## src/rtl/array_serializer.sv

```systemverilog
// Purpose: snapshots a flattened NUM_ELEMS x ELEM_W array on start and streams it out as OUT_W-bit chunks.
// Latency: first beat is valid the cycle after start; one beat per cycle while out_ready is high.
// Backpressure: out_valid/out_data/out_last hold stable while out_ready is low; no beat is dropped.
//
// Ports:
//   clk, reset           rising-edge clock, synchronous active-high reset (reset beats start)
//   start, in_data       begin a frame and capture in_data (honoured only when idle)
//   out_data/out_valid/out_ready/out_last   chunk stream, element 0 LS chunk first
//   busy, done           frame in progress / one-cycle pulse after the final transfer
//
// Optional: define SER_CHECKSUM_EN to append one XOR-of-all-chunks beat to each frame.
module array_serializer #(
    parameter int NUM_ELEMS = 9,
    parameter int ELEM_W    = 18,
    parameter int OUT_W     = 8
) (
    input  logic                        clk,
    input  logic                        reset,
    input  logic                        start,
    input  logic [NUM_ELEMS*ELEM_W-1:0] in_data,
    output logic [OUT_W-1:0]            out_data,
    output logic                        out_valid,
    input  logic                        out_ready,
    output logic                        out_last,
    output logic                        busy,
    output logic                        done
);

    localparam int CHUNKS = (ELEM_W + OUT_W - 1) / OUT_W;
    localparam int IW     = (NUM_ELEMS > 1) ? $clog2(NUM_ELEMS) : 1;
    localparam int CW     = (CHUNKS > 1) ? $clog2(CHUNKS) : 1;
    localparam int PW     = CHUNKS * OUT_W;

`ifdef SER_CHECKSUM_EN
    typedef enum logic [1:0] {IDLE, SEND, CSUM, FIN} state_t;
`else
    typedef enum logic [1:0] {IDLE, SEND, FIN} state_t;
`endif

    state_t                      state_q;
    state_t                      state_d;
    logic [NUM_ELEMS*ELEM_W-1:0] snapshot;
    logic [IW-1:0]               elem_idx;
    logic [CW-1:0]               chunk_idx;
    logic [PW-1:0]               elem_pad;
    logic [OUT_W-1:0]            cur_chunk;
    logic                        last_data;
    logic                        take_start;
    logic                        data_xfer;

    assign take_start = (state_q == IDLE) && start;
    assign data_xfer  = (state_q == SEND) && out_ready;
    assign last_data  = (elem_idx == IW'(NUM_ELEMS - 1)) && (chunk_idx == CW'(CHUNKS - 1));

    // Widen the selected element to a whole number of chunks so the top
    // chunk comes out zero-padded when ELEM_W is not a multiple of OUT_W.
    always_comb begin
        elem_pad                = '0;
        elem_pad[ELEM_W-1:0]    = snapshot[int'(elem_idx) * ELEM_W +: ELEM_W];
        cur_chunk               = elem_pad[int'(chunk_idx) * OUT_W +: OUT_W];
    end

    // Snapshot only changes on an accepted start, so in-flight frames are immune
    // to later in_data changes. It is never read outside SEND, so no reset needed.
    always_ff @(posedge clk) begin
        if (take_start && !reset) begin
            snapshot <= in_data;
        end
    end

    always_ff @(posedge clk) begin
        if (reset) begin
            state_q   <= IDLE;
            elem_idx  <= '0;
            chunk_idx <= '0;
        end else begin
            state_q <= state_d;
            if (take_start) begin
                elem_idx  <= '0;
                chunk_idx <= '0;
            end else if (data_xfer) begin
                if (last_data) begin
                    elem_idx  <= '0;
                    chunk_idx <= '0;
                end else if (chunk_idx == CW'(CHUNKS - 1)) begin
                    chunk_idx <= '0;
                    elem_idx  <= elem_idx + IW'(1);
                end else begin
                    chunk_idx <= chunk_idx + CW'(1);
                end
            end
        end
    end

`ifdef SER_CHECKSUM_EN
    logic [OUT_W-1:0] csum_q;

    always_ff @(posedge clk) begin
        if (reset || take_start) begin
            csum_q <= '0;
        end else if (data_xfer) begin
            csum_q <= csum_q ^ cur_chunk;
        end
    end
`endif

    always_comb begin
        state_d   = state_q;
        out_data  = '0;
        out_valid = 1'b0;
        out_last  = 1'b0;
        busy      = 1'b1;
        done      = 1'b0;
        case (state_q)
            IDLE: begin
                busy = 1'b0;
                if (start) begin
                    state_d = SEND;
                end
            end
            SEND: begin
                out_valid = 1'b1;
                out_data  = cur_chunk;
`ifdef SER_CHECKSUM_EN
                if (out_ready && last_data) begin
                    state_d = CSUM;
                end
`else
                out_last = last_data;
                if (out_ready && last_data) begin
                    state_d = FIN;
                end
`endif
            end
`ifdef SER_CHECKSUM_EN
            CSUM: begin
                out_valid = 1'b1;
                out_data  = csum_q;
                out_last  = 1'b1;
                if (out_ready) begin
                    state_d = FIN;
                end
            end
`endif
            FIN: begin
                done    = 1'b1;
                state_d = IDLE;
            end
            default: begin
                state_d = IDLE;
            end
        endcase
    end

endmodule

```

## config.mk

```make
export PLATFORM = ihp-sg13g2
export DESIGN_NAME = array_serializer
export DESIGN_NICKNAME = d
export VERILOG_FILES = /design/src/rtl/array_serializer.sv
export SDC_FILE = /design/constraint.sdc
export NUM_CORES = 1
export LEC_CHECK = 0
export BUFFER_PORTS_ARGS = -buffer_cell sg13g2_buf_2
export CAP_MARGIN = 20
export CELL_PAD_IN_SITES_DETAIL_PLACEMENT = 1
export CELL_PAD_IN_SITES_GLOBAL_PLACEMENT = 1
export CORE_ASPECT_RATIO = 1.2
export CORE_UTILIZATION = 42
export DETAILED_ROUTE_END_ITERATION = 8
export GPL_ROUTABILITY_DRIVEN = 1
export PLACE_DENSITY_LB_ADDON = 0.1
export SLEW_MARGIN = 20
export SYNTH_ARGS = -nofsm -noshare
export SYNTH_HDL_FRONTEND = slang
export SYNTH_SLANG_ARGS = --single-unit
```

## constraint.sdc

```tcl
create_clock -name clk -period 0.9 [get_ports clk]
set_input_delay 0.045 -clock clk [delete_from_list [all_inputs] [get_ports clk]]
set_output_delay 0.045 -clock clk [all_outputs]
set_load 0.1 [all_outputs]
```

## ihp-sg13g2_excerpts/config.mk

```make
# Excerpt of ihp-sg13g2/config.mk
# A value set with ?= is a default, which the design's own settings replace.
export DONT_USE_CELLS += \
sg13g2_lgcp_1 \
sg13g2_sighold \
sg13g2_slgcp_1 \
sg13g2_dfrbp_2
export MIN_ROUTING_LAYER    ?= Metal2
export MAX_ROUTING_LAYER    ?= Metal5
```

## ihp-sg13g2_excerpts/tech.lef

```lef
# Excerpt of ihp-sg13g2/lef/sg13g2_tech.lef
LAYER Metal2
  TYPE ROUTING ;
  DIRECTION VERTICAL ;
  PITCH 0.48 ;
  WIDTH 0.20 ;
END Metal2
LAYER Metal3
  TYPE ROUTING ;
  DIRECTION HORIZONTAL ;
  PITCH 0.42 ;
  WIDTH 0.20 ;
END Metal3
LAYER Metal4
  TYPE ROUTING ;
  DIRECTION VERTICAL ;
  PITCH 0.48 ;
  WIDTH 0.20 ;
END Metal4
LAYER Metal5
  TYPE ROUTING ;
  DIRECTION HORIZONTAL ;
  PITCH 0.42 ;
  WIDTH 0.20 ;
END Metal5
# Excerpt of ihp-sg13g2/lef/sg13g2_stdcell.lef
SITE CoreSite
  CLASS CORE ;
  SIZE 0.48 BY 3.78 ;
END CoreSite
```

## ihp-sg13g2_excerpts/setRC.tcl

```tcl
# Excerpt of ihp-sg13g2/setRC.tcl
# kohm/um and pF/um, for estimates until the routed wires are extracted.
set_layer_rc -layer Metal2 -resistance 2.53519E-03 -capacitance 1.69121E-04
set_layer_rc -layer Metal3 -resistance 1.54329E-03 -capacitance 1.82832E-04
set_layer_rc -layer Metal4 -resistance 6.31424E-04 -capacitance 1.66454E-04
set_layer_rc -layer Metal5 -resistance 6.84051E-04 -capacitance 8.57431E-05
set_wire_rc -signal -resistance 2.07259E-03 -capacitance 1.73072E-04
set_wire_rc -clock -resistance 2.48603E-03 -capacitance 1.44812E-04
```

## ihp-sg13g2_excerpts/cells.lib

```liberty
/* An excerpt, not the whole library; the values are those that the flow read. It holds, for a
   selection of cell families, the type with the most instances after synthesis of run 1. Some cells
   of the worst setup path after layout of run 1 are included. Some of that path's arcs have their
   delay table, with only the index points near the path's slews and loads. Of an arc's conditions,
   only those that set its delay on the path are kept. Further tables are examples, with their first
   few index points only. Everything else is left out. */
/* ihp-sg13g2/lib/sg13g2_stdcell_typ_1p20V_25C.lib */
library (sg13g2_stdcell_typ_1p20V_25C) {
  delay_model : table_lookup;
  capacitive_load_unit (1,pf);
  leakage_power_unit : "1pW";
  time_unit : "1ns";
  voltage_unit : "1V";
  nom_temperature : 25;
  nom_voltage : 1.2;
  operating_conditions (sg13g2_stdcell_typ_1p20V_25C) {
    process : 1;
    temperature : 25;
    voltage : 1.2;
  }
  lu_table_template (TIMING_DELAY_7x7ds1) {
    variable_1 : input_net_transition;
    variable_2 : total_output_net_capacitance;
  }
  power_lut_template (passive_POWER_7x1ds1) {
    variable_1 : input_transition_time;
  }
  cell (sg13g2_a221oi_1) {
    area : 14.5152;
    cell_leakage_power : 157.856;
    pin (Y) {
      direction : "output";
      function : "!((A1*A2)+(B1*B2)+C1)";
      timing () {
        related_pin : "C1";
        timing_sense : negative_unate;
        timing_type : combinational;
        when : "(!A1 * !A2 * B1 * !B2)";
        cell_fall (TIMING_DELAY_7x7ds1) {
          index_1 ("0.0186, 0.0966");
          index_2 ("0.001, 0.0234, 0.039");
          values ( \
            "0.0251661, 0.0766591, 0.111326", \
            "0.0502462, 0.123242, 0.160686" \
          );
        }
      }
    }
    pin (A1) {
      direction : "input";
      capacitance : 0.00296655;
    }
    pin (A2) {
      direction : "input";
      capacitance : 0.00300247;
    }
    pin (B1) {
      direction : "input";
      capacitance : 0.00292453;
    }
    pin (B2) {
      direction : "input";
      capacitance : 0.00302059;
    }
    pin (C1) {
      direction : "input";
      capacitance : 0.0028559;
    }
  }
  cell (sg13g2_and4_1) {
    area : 14.5152;
    pin (X) {
      direction : "output";
      function : "(A*B*C*D)";
      timing () {
        related_pin : "B";
        timing_sense : positive_unate;
        timing_type : combinational;
        cell_fall (TIMING_DELAY_7x7ds1) {
          index_1 ("0.0186, 0.0966, 0.174");
          index_2 ("0.001, 0.0234");
          values ( \
            "0.069027, 0.126704", \
            "0.106531, 0.165229", \
            "0.131452, 0.191854" \
          );
        }
      }
    }
    pin (A) {
      direction : "input";
      capacitance : 0.00236977;
    }
    pin (B) {
      direction : "input";
      capacitance : 0.00249579;
    }
    pin (C) {
      direction : "input";
      capacitance : 0.00249119;
    }
    pin (D) {
      direction : "input";
      capacitance : 0.00249915;
    }
  }
  cell (sg13g2_buf_8) {
    area : 23.5872;
    pin (X) {
      direction : "output";
      function : "A";
      timing () {
        related_pin : "A";
        timing_sense : positive_unate;
        timing_type : combinational;
        cell_rise (TIMING_DELAY_7x7ds1) {
          index_1 ("0.0186, 0.0966");
          index_2 ("0.001, 0.1872");
          values ( \
            "0.0558704, 0.128711", \
            "0.0936785, 0.167695" \
          );
        }
      }
    }
    pin (A) {
      direction : "input";
      capacitance : 0.00856578;
    }
  }
  cell (sg13g2_dfrbpq_1) {
    area : 48.9888;
    cell_leakage_power : 510.516;
    pin (Q) {
      direction : "output";
      function : "IQ";
    }
    pin (CLK) {
      direction : "input";
      capacitance : 0.00276968;
      internal_power () {
        rise_power (passive_POWER_7x1ds1) {
          index_1 ("0.0186, 0.0966, 0.174");
          values ( \
            "0.0110468, 0.0106605, 0.0106869" \
          );
        }
      }
    }
    pin (D) {
      direction : "input";
      capacitance : 0.00141962;
    }
    pin (RESET_B) {
      direction : "input";
      capacitance : 0.00508666;
    }
    ff (IQ,IQN) {
      clear : "RESET_B'";
      clocked_on : "CLK";
      next_state : "D";
    }
  }
  cell (sg13g2_mux2_1) {
    area : 18.144;
    cell_leakage_power : 246.339;
    pin (X) {
      direction : "output";
      function : "(!S*A0)+(S*A1)";
    }
    pin (A0) {
      direction : "input";
      capacitance : 0.00278055;
    }
    pin (A1) {
      direction : "input";
      capacitance : 0.00288461;
    }
    pin (S) {
      direction : "input";
      capacitance : 0.00505031;
    }
  }
  cell (sg13g2_nor2_1) {
    area : 7.2576;
    pin (Y) {
      direction : "output";
      function : "!(A+B)";
      timing () {
        related_pin : "B";
        timing_sense : negative_unate;
        timing_type : combinational;
        cell_rise (TIMING_DELAY_7x7ds1) {
          index_1 ("0.0186, 0.0966");
          index_2 ("0.001, 0.0234");
          values ( \
            "0.0354437, 0.167884", \
            "0.0583183, 0.203188" \
          );
        }
      }
    }
    pin (A) {
      direction : "input";
      capacitance : 0.00304068;
    }
    pin (B) {
      direction : "input";
      capacitance : 0.00291906;
    }
  }
}
```

# Cells and area after synthesis of run 1, for the excerpt's cell types
[synth_cell_usage] cell_type="mux2_1" n=179 area_um2=3247.8
[synth_cell_usage] cell_type="dfrbpq_1" n=170 area_um2=8328.1
[synth_cell_usage] cell_type="a221oi_1" n=19 area_um2=275.8
[synth_cell_usage] cell_type="buf_8" n=14 area_um2=330.2
[synth_cell_usage] cell_type="nor2_1" n=12 area_um2=87.1
[synth_cell_usage] cell_type="and4_1" n=3 area_um2=43.5
[synth_cell_usage] cell_type="other types (28)" n=151 area_um2=2202.6
[synth_cell_usage] cell_type="total" n=548 area_um2=14515.1

# Worst setup path after layout of run 1, arc by arc
# Loads are pin plus wire capacitance. Wire resistance can move a delay away from a plain table lookup.
[layout_launch] kind="reg2out" launch_clk_at_ns=0.3784
[layout_arcs] cell_type="dfrbpq_2" arc="CLK -> Q" edges="rise -> rise" input_wire_delay_ns=0.0000 input_transition_ns=0.0278 load_pF=0.0399 arc_delay_ns=0.2325 t_out_ns=0.6109
[layout_arcs] cell_type="buf_8" arc="A -> X" edges="rise -> rise" input_wire_delay_ns=0.0004 input_transition_ns=0.0910 load_pF=0.0648 arc_delay_ns=0.1153 t_out_ns=0.7266
[layout_arcs] cell_type="buf_2" arc="A -> X" edges="rise -> rise" input_wire_delay_ns=0.0014 input_transition_ns=0.0464 load_pF=0.0274 arc_delay_ns=0.1098 t_out_ns=0.8378
[layout_arcs] cell_type="mux2_1" arc="S -> X" edges="rise -> fall" input_wire_delay_ns=0.0004 input_transition_ns=0.0656 load_pF=0.0094 arc_delay_ns=0.1835 t_out_ns=1.0217
[layout_arcs] cell_type="nor2_1" arc="B -> Y" edges="fall -> rise" input_wire_delay_ns=0.0002 input_transition_ns=0.0524 load_pF=0.0088 arc_delay_ns=0.0934 t_out_ns=1.1153
[layout_arcs] cell_type="a221oi_1" arc="C1 -> Y" edges="rise -> fall" input_wire_delay_ns=0.0001 input_transition_ns=0.0923 load_pF=0.0084 arc_delay_ns=0.0724 t_out_ns=1.1878
[layout_arcs] cell_type="and4_1" arc="B -> X" edges="fall -> fall" input_wire_delay_ns=0.0001 input_transition_ns=0.1271 load_pF=0.0054 arc_delay_ns=0.1280 t_out_ns=1.3159
[layout_arcs] cell_type="a221oi_1" arc="C1 -> Y" edges="fall -> rise" input_wire_delay_ns=0.0000 input_transition_ns=0.0313 load_pF=0.0099 arc_delay_ns=0.1319 t_out_ns=1.4479
[layout_arcs] cell_type="a21oi_2" arc="A2 -> Y" edges="rise -> fall" input_wire_delay_ns=0.0002 input_transition_ns=0.1856 load_pF=0.0240 arc_delay_ns=0.1500 t_out_ns=1.5981
[layout_arcs] cell_type="buf_16" arc="A -> X" edges="fall -> fall" input_wire_delay_ns=0.0005 input_transition_ns=0.1020 load_pF=0.1066 arc_delay_ns=0.1200 t_out_ns=1.7186
[layout_capture] arrival_ns=1.7209 t_required_ns=0.8550 setup_slack_ns=-0.8659

==> metrics.cfg, run 1 <==
[sta]
fin_ws_ns = -0.8659
worst_hold_slack_ns = 0.1890
max_freq_mhz = 566.3
worstMarginPinSlew_ns = 0.2577
slew_viol_final = 0
timing.final.crit_period_ns = 1.766
setup_tns_ns = -65.99
fin_skew_ns = 0.01555
drv_fanout = 1
rsz0062_at_grt = yes
relSlewSlack_pct = 89.72
fin_crit_sh_pct = 196.2
hold_viol_final = 0
setup_viol = 182

[critical_path]
path_class = reg2out
path_max_fanout = 7
endpoint = out_data[1]
rr_worst_depth = 11
worstPathRequired_ns = 0.85
worstPathArrival_ns = 1.72
slowest_delay_ns = 0.23
rrSetupSlack_ns = -0.43
cp_slowest_cell = dfrbpq_2
startpoint = elem_idx[1]
crit_path_frequent_cell = a221oi_1
r2r-start = elem_idx[1]
cp_cell_sequence = buf_8 -> buf_2 -> mux2_1 -> nor2_1 -> a221oi_1 -> and4_1 -> a221oi_1 -> a21oi_2 -> buf_16
r2r-end = state_q[0]
start_kind = register
critPathCaptureType = output pin

[route]
drt-total-wl_um = 46060
vias = 7418
viasPerCell = 5.532
firstDrtPassIters = 5
drc = 0
wl_per_cell_um = 34.35
antenna_left = 0
drt_first_iter_violations = 447

[die]
chipHeight_um = 238.6
dieArea_um2 = 48850
io_pins = 178
core_um2 = 33950
taps = 0
die_w_um = 204.7
initial_core_util_pct = 42.76
row_count = 53

[global_routing]
gr-usage-metal2_pct = 35.78
metal4_usage_pct = 0.3582
track_usage_pct = 12.31
grtUsagemetal3_pct = 15.34
overflow = 0
antenna_found_initial = 0
grt_pass1_vias = 8061
grt_max_degree = 17
grt_pass1_wl_um = 66740
top_usage_layer = Metal2

[synth]
synth_top_area_share_pct = 57.38
syn_area_per_cell_um2 = 26.49
ys_ff_latch = 170
ys_warn_count = 1
yosysSeqAreaShare_pct = 57.38
synth_area_um2 = 14520
synth_top_cell_by_area = dfrbpq_1
ys.flop_type = dfrbpq_1
synth_cell_types = 34
muxShareOfSynthArea_pct = 29.20
synthXorXnorAreaFrac_pct = 0.2000
synth_comb_area_leader = multiplexers
synth_compound_area_share_pct = 3.699
synthCells = 548
yosys-top-cells-area = dfrbpq_1 57%, mux2_1 22%, mux4_1 6.8%
synth-simple-area-share_pct = 5.125
synthMostInstantiatedCell = mux2_1
synth_common_cells = 179 x mux2_1, 170 x dfrbpq_1, 26 x mux4_1

[clock_network]
worstSkewPairLatency_ns = 0.38
cts_buffer_depth = 3
clock_sinks = 170
cts_tree = done
cts_htree_levels = 5
clk_pin_slew_worst_paths_ns = 0.03
clock-root-buffer = buf_8
cts_made_buffers = 49

[flow_run]
maxCapViolCount = 0

[power_and_ir_drop]
p_int_mw = 20.25
p_sw_mw = 4.834
p_clk_share_pct = 31.6
p_leak_nw = 668.0
swShare_pct = 19.27
power_density_nw_per_um2 = 978.2
seqPwrFrac_pct = 51.0
p_total_mw = 25.08
peakVddDrop_mv = 14.85
p_comb_share_pct = 17.4

[cells_and_area]
antennaDiodeCount = 0
multi_input_area_um2 = 5674
fin_nets = 1498
drive_gt1_share_pct = 26.55
syn_to_final_growth_pct = 76.66
final-seq-area_um2 = 8334
stdcell_area_um2 = 25640
nFillCells = 1787

[status]
status = finished, violations left
failed_checks = max-fanout violations, negative setup slack

[worst_hold_path]
hold_path.class = in2reg

[place]
hpwl_um = 27660
place_area_um2 = 19440
place_congestion = 0.5561
dp_slack_ns = -0.4442
io_buffer_count = 177

-- per-layer routing --
layer   part of all wire (%)  vias to the layer above  wire (µm)
Metal1                     -                     3604          -
Metal3                    35                      179      16070
Metal5                 0.015                        -          7
Metal2                    62                     3631      28610
Metal4                   3.0                        4       1375
-- critical path, delay by kind of cell, from the launching register on --
kind / cells / cell delay (ns)
DFF: 1 / 0.23
AOI/OAI and AO/OA: 3 / 0.35
muxes: 1 / 0.18
buffers and inverters: 3 / 0.35
and+or+nand+nor: 2 / 0.22
-- placed cells by master, fill, tap and decap left out, types with 13 or more instances in the layout --
| cell | instances |
|---|---|
| a221oi_1 | 19 |
| buf_1 | 169 |
| buf_16 | 69 |
| buf_2 | 179 |
| buf_8 | 68 |
| dfrbpq_1 | 167 |
| dlygate4sd3_1 | 164 |
| inv_1 | 13 |
| mux2_1 | 178 |
| mux4_1 | 26 |
| nand2b_1 | 19 |
| o21ai_1 | 14 |
| tiehi | 170 |
-- stage by stage --
| step | std cells | utilization, % |
|---|---|---|
| after floorplan | 717 | - |
| after global placement | 1081 | 57.27 |
| after detailed placement | 1081 | 57.27 |
| after CTS | 1320 | 74.09 |
| after global routing | 1341 | 75.54 |
| final | 1341 | 75.54 |
-- how the worst min path moves through the flow --
stage | start | end | slack (ns) | cells past startpoint
floorplan | out_ready | state_q[1] | 0.13 | 2
global placement | in_data[93] | snapshot[93] | 0.24 | 2
detailed placement | in_data[24] | snapshot[24] | 0.24 | 2
CTS | start | chunk_idx[1] | 0.12 | 7
global route | start | chunk_idx[1] | 0.18 | 7
finish | start | chunk_idx[1] | 0.19 | 7
-- power by group through the flow --
stage / logic, mW / registers, mW / clock network (mW)
5_1_grt: 4.63 / 12.9 / 8.31
3_3_place_gp: 3.13 / 12.7 / 0
3_5_place_dp: 3.25 / 12.8 / 0
2_1_floorplan: 1.99 / 12.5 / 0
4_1_cts: 4.10 / 12.7 / 7.86
6_report: 4.37 / 12.8 / 7.93
-- cell families (layout without fill, tap and decap cells) --
kind of cell,after synthesis,count (layout)
AOI/OAI and AO/OA,47,47
and+or+nand+nor,80,80
xor gates and xnor gates,2,2
DFF,170,170
other,1,170
muxes,205,205
buffers and inverters,43,667
-- area by class of cell --
cell class	instances	area share (%)
Sequential cell	170	32.50
Multi-Input combinational cell	334	22.13
Timing Repair Buffer	602	34.30
Inverter	5	0.1627
Clock buffer	50	5.894
Tie cell	170	4.811
Clock inverter	10	0.2123
-- what timing repair did --
item / CTS / global route
cloned: 0 / 0
setup endpoints to repair: 181 / 182
gates resized for setup: 119 / 30
pin swaps: 25 / 18
hold buffers: 164 / 0
setup buffers: 17 / 22
endpoints found under the hold margin: 165 / 0
-- sequential cells by signal, summed over array words and instances (netlist names) --
signal / cells
snapshot: 162
chunk_idx: 2
elem_idx: 4
state_q: 2
No activity file was read; power rests on OpenSTA's default activity.
==> run 2: changes to the inputs <==
REMOVE_ABC_BUFFERS = 1   (was unset)
==> metrics.cfg, run 2 (synthesized netlist as in run 1, its figures left out) <==
[critical_path]
path_class = reg2out  ; unchanged
path_max_fanout = 4  ; was 7
cp_cell_sequence = buf_4 -> nand2b_2 -> nor3_2 -> buf_2 -> buf_8 -> a22oi_1 -> or3_1 -> a21oi_2 -> buf_16  ; was buf_8 -> buf_2 -> mux2_1 -> nor2_1 -> a221oi_1 -> and4_1 -> a221oi_1 -> a21oi_2 -> buf_16
start_kind = register  ; unchanged
crit_family = simple AND/OR/NAND/NOR gates  ; was buffers and inverters
worstPathRequired_ns = 0.85  ; about the same
cp.buffers_inverters = 4  ; was 3
critPathCaptureType = output pin  ; unchanged
rrSetupSlack_ns = -0.49  ; was -0.43 ns
worstPathArrival_ns = 1.74  ; was 1.72 ns
slowest_delay_ns = 0.20  ; was 0.23 ns
cp_slowest_cell = dfrbpq_1  ; was dfrbpq_2

[die]
io_pins = 178  ; unchanged
initial_core_util_pct = 42.76  ; unchanged
taps = 0  ; unchanged
row_count = 53  ; unchanged
die_w_um = 204.7  ; unchanged
core_um2 = 33950  ; unchanged
chipHeight_um = 238.6  ; unchanged
dieArea_um2 = 48850  ; unchanged

[sta]
relSlewSlack_pct = 88.32  ; was 89.72%
timing.final.crit_period_ns = 1.787  ; was 1.766 ns
max_freq_mhz = 559.5  ; was 566.3 MHz
drv_fanout = 1  ; unchanged
slew_viol_final = 0  ; unchanged
fin_ws_ns = -0.8873  ; was -0.8659 ns
worstMarginPinSlew_ns = 0.2929  ; was 0.2577 ns
fin_crit_sh_pct = 198.6  ; was 196.2%
rsz0062_at_grt = yes  ; unchanged
setup_viol = 182  ; unchanged
hold_viol_final = 0  ; unchanged
fin_skew_ns = 0.01805  ; was 0.01555 ns

[place]
hpwl_um = 27380  ; was 27660 µm
io_buffer_count = 177  ; unchanged
place_area_um2 = 19490  ; was 19440 µm²
place_congestion = 0.5682  ; was 0.5561

[cells_and_area]
mostFrequentLayoutCells = 184 x buf_2, 179 x mux2_1, 170 x tiehi  ; was 179 x buf_2, 178 x mux2_1, 170 x tiehi
biggestRegsByFlops = snapshot x162, elem_idx x4  ; unchanged
drive_gt1_share_pct = 27.83  ; was 26.55%
fin_util_pct = 76.91  ; was 75.54%
regMostFlops = snapshot  ; unchanged
final_common_cell = buf_2  ; unchanged
largest_reg_flops = 162  ; unchanged
nFillCells = 1735  ; was 1787
fin_nets = 1509  ; was 1498
stdcell_area_um2 = 26110  ; was 25640 µm²
antennaDiodeCount = 0  ; unchanged
syn_to_final_growth_pct = 79.87  ; was 76.66%

[clock_network]
worstSkewPairLatency_ns = 0.38  ; about the same
cts_tree = done  ; unchanged
cts_made_buffers = 49  ; unchanged
cts_buffer_depth = 3  ; unchanged
clock-root-buffer = buf_8  ; unchanged
cts_htree_levels = 5  ; unchanged
clk_pin_slew_worst_paths_ns = 0.03  ; about the same
clock_sinks = 170  ; unchanged

[route]
wl_per_cell_um = 39.58  ; was 34.35 µm
vias = 8054  ; was 7418
drt-total-wl_um = 53470  ; was 46060 µm
antenna_left = 0  ; unchanged
drt_first_iter_violations = 559  ; was 447
viasPerCell = 5.962  ; was 5.532
firstDrtPassIters = 5  ; unchanged
drc = 0  ; unchanged

[worst_hold_path]
hold_path.class = in2reg  ; unchanged

[power_and_ir_drop]
power_density_nw_per_um2 = 981.7  ; was 978.2 nW/µm²
p_leak_nw = 650.2  ; was 668.0 nW
peakVddDrop_mv = 41.54  ; was 14.85 mV

[status]
status = finished, violations left  ; unchanged
failed_checks = max-fanout violations, negative setup slack  ; unchanged

[global_routing]
grt_max_degree = 17  ; unchanged
track_usage_pct = 12.78  ; was 12.31%
antenna_found_initial = 0  ; unchanged
grt_pass1_vias = 8250  ; was 8061
grt_pass1_wl_um = 68560  ; was 66740 µm
overflow = 0  ; unchanged

[flow_run]
maxCapViolCount = 0  ; unchanged

-- run 2: final cells by class --
| class | count | area, µm² | share of cell area [%] |
|---|---|---|---|
| repair buffers | 613 | 9268 | 35.50 |
| flip-flops and latches | 170 | 8335 | 31.92 |
| multi-input cells | 334 | 5681 | 21.76 |
| clock buffers | 49 | 1504 | 5.761 |
| tie cells | 170 | 1234 | 4.726 |
| clock inverters | 10 | 54.43 | 0.2085 |
| inverters | 5 | 32.66 | 0.1251 |
-- run 2: where the power goes --
part           switching (mW)  internal [mW]
logic                    1.74           2.90
registers               0.726           12.1
clock network            2.82           5.31
total                    5.29           20.3
-- run 2: final timing paths --
kind	from	to	depth (start not counted)
setup / recovery	elem_idx[0]	out_data[1]	9
hold / removal	start	elem_idx[3]	6
setup reg to reg	elem_idx[0]	state_q[1]	10
hold reg to reg	snapshot[37]	snapshot[37]	1
-- run 2: repair_timing --
action / in CTS / in global routing
endpoints found under the hold margin: 169 / 0
pin swaps: 20 / 23
setup buffers: 30 / 32
hold buffers: 164 / 0
gates resized for setup: 120 / 99
setup endpoints to repair: 182 / 182
cloned: 0 / 0
-- run 2: through the flow --
stage          total power [mW]  setup TNS [ns]  instances  hold WS, ns  setup WS (ns)
4_1_cts                   24.68          -59.73       1335       0.1431        -0.8146
6_report                  25.63          -71.94       1351       0.1695        -0.8873
5_1_grt                   26.31          -79.89       1351       0.1603        -0.9580
3_5_place_dp              16.00          -39.32       1087       0.2331        -0.4504
3_3_place_gp              15.84          -31.88       1086       0.2247        -0.4485
2_1_floorplan             14.61         -469.55        679       0.1265         -2.756
-- run 2: routing by layer --
layer,vias up,wire length (µm),track usage (%)
Metal1,3643,-,-
Metal3,336,18420,15.92
Metal5,-,0,0
Metal4,0,2962,0.9492
Metal2,4075,32100,36.55
-- run 2: worst reg2reg max path, stage by stage, from the launching register on --
cell	delay, ns
dfrbpq_1	0.20
buf_4	0.10
nand2b_2	0.13
nor3_2	0.16
buf_2	0.12
buf_8	0.08
and2_2	0.13
buf_2	0.09
buf_2	0.08
nand2_2	0.07
nor2b_1	0.09
